## src/rtl/mod_updown_counter.sv

```systemverilog
// Modulo-MOD synchronous up/down counter with a one-cycle wrap pulse,
// a sticky overflow flag and a sticky out-of-range load flag.
module mod_updown_counter #(
    parameter int unsigned WIDTH = 4,
    parameter int unsigned MOD   = 10
) (
    input  logic             clk,
    input  logic             rst_n,
    input  logic             clr,
    input  logic             load,
    input  logic [WIDTH-1:0] din,
    input  logic             en,
    input  logic             up_dn,
    output logic [WIDTH-1:0] q,
    output logic             wrap,
    output logic             ovf,
    output logic             ld_err
);

    localparam int unsigned    WW    = WIDTH + 1;
    localparam logic [WW-1:0]  MOD_W = WW'(MOD);
    localparam logic [WIDTH-1:0] MAX = WIDTH'(MOD - 1);

    logic [WIDTH-1:0] cnt_q, cnt_d;
    logic             wrap_q, wrap_d;
    logic             ovf_q, ovf_d;
    logic             err_q, err_d;

    logic [WW-1:0]    inc_c;
    logic [WIDTH-1:0] dec_c;
    logic             din_ok_c;

    // Increment is one bit wider so MOD = 2^WIDTH never truncates before the compare.
    assign inc_c    = {1'b0, cnt_q} + WW'(1);
    assign dec_c    = cnt_q - WIDTH'(1);
    assign din_ok_c = ({1'b0, din} < MOD_W);

    // Next-state logic; priority clr > load > en > hold.
    always_comb begin
        cnt_d  = cnt_q;
        wrap_d = 1'b0;
        ovf_d  = ovf_q;
        err_d  = err_q;
        if (clr) begin
            cnt_d = '0;
            ovf_d = 1'b0;
            err_d = 1'b0;
        end else if (load) begin
            if (din_ok_c) begin
                cnt_d = din;
            end else begin
                cnt_d = MAX;
                err_d = 1'b1;
            end
        end else if (en) begin
            if (up_dn) begin
                if (cnt_q == MAX) begin
                    cnt_d  = '0;
                    wrap_d = 1'b1;
                    ovf_d  = 1'b1;
                end else begin
                    cnt_d = WIDTH'(inc_c);
                end
            end else begin
                if (cnt_q == '0) begin
                    cnt_d  = MAX;
                    wrap_d = 1'b1;
                    ovf_d  = 1'b1;
                end else begin
                    cnt_d = dec_c;
                end
            end
        end
    end

    always_ff @(posedge clk or negedge rst_n) begin
        if (!rst_n) begin
            cnt_q  <= '0;
            wrap_q <= 1'b0;
            ovf_q  <= 1'b0;
            err_q  <= 1'b0;
        end else begin
            cnt_q  <= cnt_d;
            wrap_q <= wrap_d;
            ovf_q  <= ovf_d;
            err_q  <= err_d;
        end
    end

    assign q      = cnt_q;
    assign wrap   = wrap_q;
    assign ovf    = ovf_q;
    assign ld_err = err_q;

endmodule

```

## config.mk

```make
export PLATFORM = asap7
export DESIGN_NAME = mod_updown_counter
export DESIGN_NICKNAME = d
export VERILOG_FILES = /design/src/rtl/mod_updown_counter.sv
export SDC_FILE = /design/constraint.sdc
export NUM_CORES = 1
export LEC_CHECK = 0
export ABC_AREA = 1
export BUFFER_PORTS_ARGS = -buffer_cell BUFx2_ASAP7_75t_R
export CORE_MARGIN = 1.2
export CORE_UTILIZATION = 43
export CORNER = WC
export DETAILED_ROUTE_END_ITERATION = 6
export GPL_TIMING_DRIVEN = 1
export PLACE_DENSITY = 0.77
export SLEW_MARGIN = 15
export SYNTH_ARGS = -nofsm -noshare
export SYNTH_HDL_FRONTEND = slang
export SYNTH_SLANG_ARGS = --single-unit
```

## constraint.sdc

```tcl
# times in ps, capacitances in fF
create_clock -name clk -period 700 [get_ports clk]
set_input_delay 140 -clock clk [delete_from_list [all_inputs] [get_ports clk]]
set_output_delay 140 -clock clk [all_outputs]
set_load 2 [all_outputs]
```

==> flow_summary.json, run 1 <==
{
  "hold_viol": 0,
  "critical_path_class": "flip-flop to output port",
  "cts-resized-gates": 0,
  "synthArstFlopShare": 1.00,
  "crit_chain": "INVx2 -> BUFx2",
  "syn_avg_cell_area_um2": 0.123,
  "crit_buf_inv": 2,
  "syn_area_um2": 8.50,
  "synth.most_common_cell": "NAND2x1",
  "cp_top_family": "flip-flops",
  "dr_wl_m3_um": 70,
  "remaining_drc_errors": 0,
  "clkTransAtPathRegs_ps": 21,
  "synth_xor_xnor_area_share": 0.0189,
  "p_per_area_nw_per_um2": 2330,
  "rows": 15,
  "diodes": 0,
  "maxSlewHeadroom": 0.655,
  "synth-seq-cells": 7,
  "grt_pass1_vias": 603,
  "io_buffers": 16,
  "n_fill_cell": 105,
  "endpoint_kind": "output port",
  "cts_hold_buf": 0,
  "final-instance-count-excl-fill": 123,
  "status": "finished, final reports clean",
  "die_h_um": 6.85,
  "cp_slowest_stage_delay_ps": 133,
  "finalCritPeriodShare": 0.570,
  "power_leakage_uw": 0.102,
  "wl_per_cell_um": 1.15,
  "synth_common_cells": "11 x NAND2x1, 9 x INVx1, 9 x OAI21x1",
  "io_pins": 17,
  "hold_class": "primary input to async pin",
  "required_ps": 560,
  "finalCriticalPeriod_ps": 399,
  "ant_nets": 0,
  "max_clock_freq_mhz": 2510,
  "wl_m4_um": 12,
  "grt_usage": 0.0399,
  "rsz0062_at_grt": "false",
  "area_growth_pct": 28.0,
  "setup_violations": 0,
  "path_max_fanout": 5,
  "drive_gt1_frac": 0.376,
  "synth_comb_area_leader": "compound AO/OA/AOI/OAI gates",
  "cts_sinks": 7,
  "synth_cell_types": 22,
  "max_cap_violations": 0,
  "clk_latency_ps": 53,
  "crit_path_start_kind": "flip-flop",
  "overflow": 0,
  "cts_buffers": 3,
  "nNetsFinal": 104,
  "setup_tns_ps": 0,
  "fp.dieW_um": 6.85,
  "synth_top_area_share": 0.312,
  "avgViaCountPerCell": 5.07,
  "routed_wl_um": 142,
  "worst_slew_pin_slew_ps": 110,
  "vias": 623,
  "worstPathArrival_ps": 259,
  "slowest_stage": "DFFASRHQNx1",
  "grt_max_degree": 11,
  "cts_root_buf": "BUFx2",
  "synth_flop_cell": "DFFASRHQNx1",
  "cts_buffer_depth": 2,
  "synth-simple-area-share": 0.269,
  "synth_seq_area_share": 0.312,
  "grt_pass1_wl_um": 252,
  "ir_drop_mv": 0.510,
  "dr.pass1.iters": 2,
  "wl_m2_um": 52,
  "slew_violations": 0,
  "drt_iter0_drc": 8,
  "dp_cells": 119,
  "synth_area_leader_cell": "DFFASRHQNx1",
  "yosys_warnings": 1,
  "gp_congestion": 0.461,
  "die-area_um2": 46.9,
  "core_area_um2": 17.7,
  "htreeDepth": 1,
  "synth-compound-area-share": 0.281,
  "skew_ps": 2.75,
  "hpwl_um": 131,
  "start_util": 0.480,
  "cts_setup_buffers": 0,
  "synth.area.top_cells": "DFFASRHQNx1 31%, OAI21x1 12%, NAND2x1 11%",
  "syn_inst": 69,
  "synth_fa_ha_area_frac": 0,
  "cts_tree": "done"
}
## flip-flops by register name, summed over array words and instances, names as in the netlist
signal and flops:
ld_err 1, ovf 1, wrap 1, q 4
## cell type report
type | count | area (um^2) | area share
multi-input combinational | 45 | 4.84 | 0.445
sequential | 7 | 2.65 | 0.244
timing repair buffer | 16 | 1.17 | 0.107
tap | 30 | 0.875 | 0.0804
inverter | 14 | 0.744 | 0.0684
tie | 7 | 0.306 | 0.0282
clock buffer | 4 | 0.292 | 0.0268
## path summary, 6_finish.rpt
| check | slack [ps] | start | depth (start not counted) | endpoint |
|---|---|---|---|---|
| max | 301 | q[1] | 2 | q[1] |
| min | 82 | rst_n | 1 | wrap |
| max reg2reg | 368 | q[0] | 5 | q[3] |
| min reg2reg | 105 | ld_err | 2 | ld_err |
| max in group asynchronous | 602 | rst_n | 1 | q[2] |
| min in group clk | 105 | ld_err | 2 | ld_err |
## worst register-to-register path: stages, from the launching register on
cell and delay (ps):
DFFASRHQNx1 132, NAND3x1 60, XOR2x2 52, OAI21x1 20
OAI21x1 23, NAND2x2 17
## through the flow
stage,area [um^2],setup slack [ps],util,power [uW],hold WS (ps)
after floorplan,8.76,367,-,15.9,112
after global placement,10.6,341,0.598,17.9,104
after detailed placement,10.6,336,0.598,18.0,106
after CTS,10.9,299,0.614,25.5,82.0
after global routing,10.9,291,0.614,26.6,77.9
final,10.9,301,0.614,25.3,82.2
## metal layers
metal  part of all wire  track usage
M2                 0.37       0.0815
M3                 0.49       0.0794
M4                0.085       0.0163
M5                0.049       0.0176
M6                    0            0
M7                    0            0
## power by group
group          switching (uW)  internal [uW]
clock                    3.08           4.46
sequential              0.947           7.04
combinational            5.63           4.04
total                    9.66           15.5
## logic make-up (layout without fill, tap and decap cells)
family | after synthesis | after routing
compound gates | 22 | 22
simple gates | 22 | 22
buf+inv | 16 | 34
flops | 7 | 7
other cells | 1 | 7
xor+xnor | 1 | 1
## layout by cell type (no fill, tap or decap)
master and instances:
AND3x1 2, AND3x4 1, AO21x1 4, AO21x2 1, AO32x1 1, AOI21x1 4
BUFx2 20, DFFASRHQNx1 7, INVx1 9, INVx2 3, INVx3 1, INVx5 1
NAND2x1 11, NAND2x2 3, NAND3x1 1, NOR2x1 3, OA21x2 3, OAI21x1 9
OR2x2 1, TIEHIx1 7, XOR2x2 1
Power figures use the tool's default switching activity.
==> run 2, diff against run 1 <==
==> constraint.sdc (replaced) <==
# times in ps, capacitances in fF
create_clock -name clk -period 395 [get_ports clk]
set_input_delay 79 -clock clk [delete_from_list [all_inputs] [get_ports clk]]
set_output_delay 79 -clock clk [all_outputs]
set_load 2 [all_outputs]
==> flow_summary.json, run 2 (synthesis results as in run 1) <==
{
  "remaining_drc_errors": 0,
  "rsz0062_at_grt": "false",
  "final_cell_mix": "20 x BUFx2, 11 x NAND2x1, 9 x INVx1, 9 x OAI21x1",
  "n_fill_cell": 110,
  "crit_path_start": "q[2]",
  "io_pins": 17,
  "die_h_um": 6.85,
  "clk_latency_ps": 54,
  "power_frac_seq": 0.314,
  "vias": 644,
  "hold_viol": 0,
  "setup_violations": 0,
  "dr_wl_m3_um": 77,
  "endpoint_kind": "output port",
  "cts-resized-gates": 0,
  "ir_drop_mv": 1.25,
  "worst_slew_pin_slew_ps": 111,
  "core_area_um2": 17.7,
  "wl_m4_um": 14,
  "die-area_um2": 46.9,
  "clkTransAtPathRegs_ps": 22,
  "htreeDepth": 1,
  "multi_input_area_um2": 4.84,
  "critical_path_class": "flip-flop to output port",
  "hold_class": "primary input to async pin",
  "cts_tree": "done",
  "cts_sinks": 7,
  "clockPowerShare": 0.302,
  "fp.dieW_um": 6.85,
  "final_common_cell": "BUFx2",
  "maxSlewHeadroom": 0.654,
  "drive_gt1_frac": 0.376,
  "ff_latch_area_um2": 2.65,
  "max_clock_freq_mhz": 2940,
  "avgViaCountPerCell": 5.24,
  "max_cap_violations": 0,
  "hpwl_um": 133,
  "path_max_fanout": 5,
  "timing.rr.start": "q[1]",
  "gp_congestion": 0.454,
  "rows": 15,
  "ant_nets": 0,
  "routed_wl_um": 151,
  "io_buffers": 16,
  "cts_setup_buffers": 0,
  "wl_m2_um": 52,
  "skew_ps": 3.10,
  "overflow": 0,
  "finalCritPeriodShare": 0.863,
  "grt_usage": 0.0425,
  "p_per_area_nw_per_um2": 4150,
  "p_sw_uw": 17.5,
  "diodes": 0,
  "grt_max_degree": 11,
  "start_util": 0.480,
  "required_ps": 316,
  "grt_pass1_vias": 639,
  "worstPathArrival_ps": 262,
  "top_layer": "M5",
  "area_growth_pct": 28.0,
  "crit_path_start_kind": "flip-flop",
  "total_power_uw": 45.1,
  "status": "finished, final reports clean",
  "power_leakage_uw": 0.102,
  "dr.pass1.iters": 2,
  "p_int_uw": 27.5,
  "nNetsFinal": 104,
  "cts_root_buf": "BUFx2",
  "cts_buffer_depth": 2,
  "wl_per_cell_um": 1.23,
  "setup_tns_ps": 0,
  "cts_hold_buf": 0,
  "combPwrFrac": 0.384,
  "finalCriticalPeriod_ps": 341,
  "cts_buffers": 3,
  "slew_violations": 0,
  "largest_reg_flops": 4,
  "grt_pass1_wl_um": 261,
  "drt_iter0_drc": 13,
  "netSwitchingFraction": 0.387
}
-- run 2: final timing paths --
path | to | slack, ps | cells past startpoint
min | wrap | 20 | 1
max reg2reg | q[3] | 63 | 6
min reg2reg | ovf | 106 | 2
min in group clk | q[2] | 63 | 3
max | q[2] | 54 | 2
max in group asynchronous | ld_err | 358 | 1
-- run 2: layer usage --
metal | track usage | vias up
M2 | 0.0777 | 350
M5 | 0.0211 | 0
M6 | 0 | 0
M1 | - | 258
M7 | 0 | -
M3 | 0.0846 | 28
M4 | 0.0248 | 8
-- run 2: power by group through the flow --
stage | clock, uW | sequential (uW) | combinational [uW]
after floorplan | 0 | 13.9 | 14.2
after global placement | 0 | 14.4 | 17.3
after detailed placement | 0 | 14.4 | 17.4
after CTS | 13.7 | 14.2 | 17.4
after global routing | 14.3 | 14.3 | 18.4
final | 13.6 | 14.2 | 17.3
-- run 2: area by class of cell --
class,count,share of cell area
Sequential cell,7,0.244
Tap cell,30,0.0804
Clock buffer,4,0.0268
Timing Repair Buffer,16,0.107
Multi-Input combinational cell,45,0.445
Tie cell,7,0.0282
Inverter,14,0.0684
-- run 2: worst max-delay path, stage by stage (launching register included) --
cell	delay, ps
DFFASRHQNx1	121
INVx2	43
BUFx2	43
-- run 2: through the flow --
| stage | instance area [um^2] | cells | utilization | hold slack [ps] | worst slack (ps) |
|---|---|---|---|---|---|
| floorplan | 8.76 | 75 | - | 50.8 | 75.5 |
| global placement | 10.6 | 119 | 0.598 | 79.7 | 67.4 |
| detailed placement | 10.6 | 119 | 0.598 | 79.3 | 63.9 |
| CTS | 10.9 | 123 | 0.614 | 20.3 | 52.9 |
| global route | 10.9 | 123 | 0.614 | 19.5 | 46.6 |
| finish | 10.9 | 123 | 0.614 | 20.4 | 54.3 |
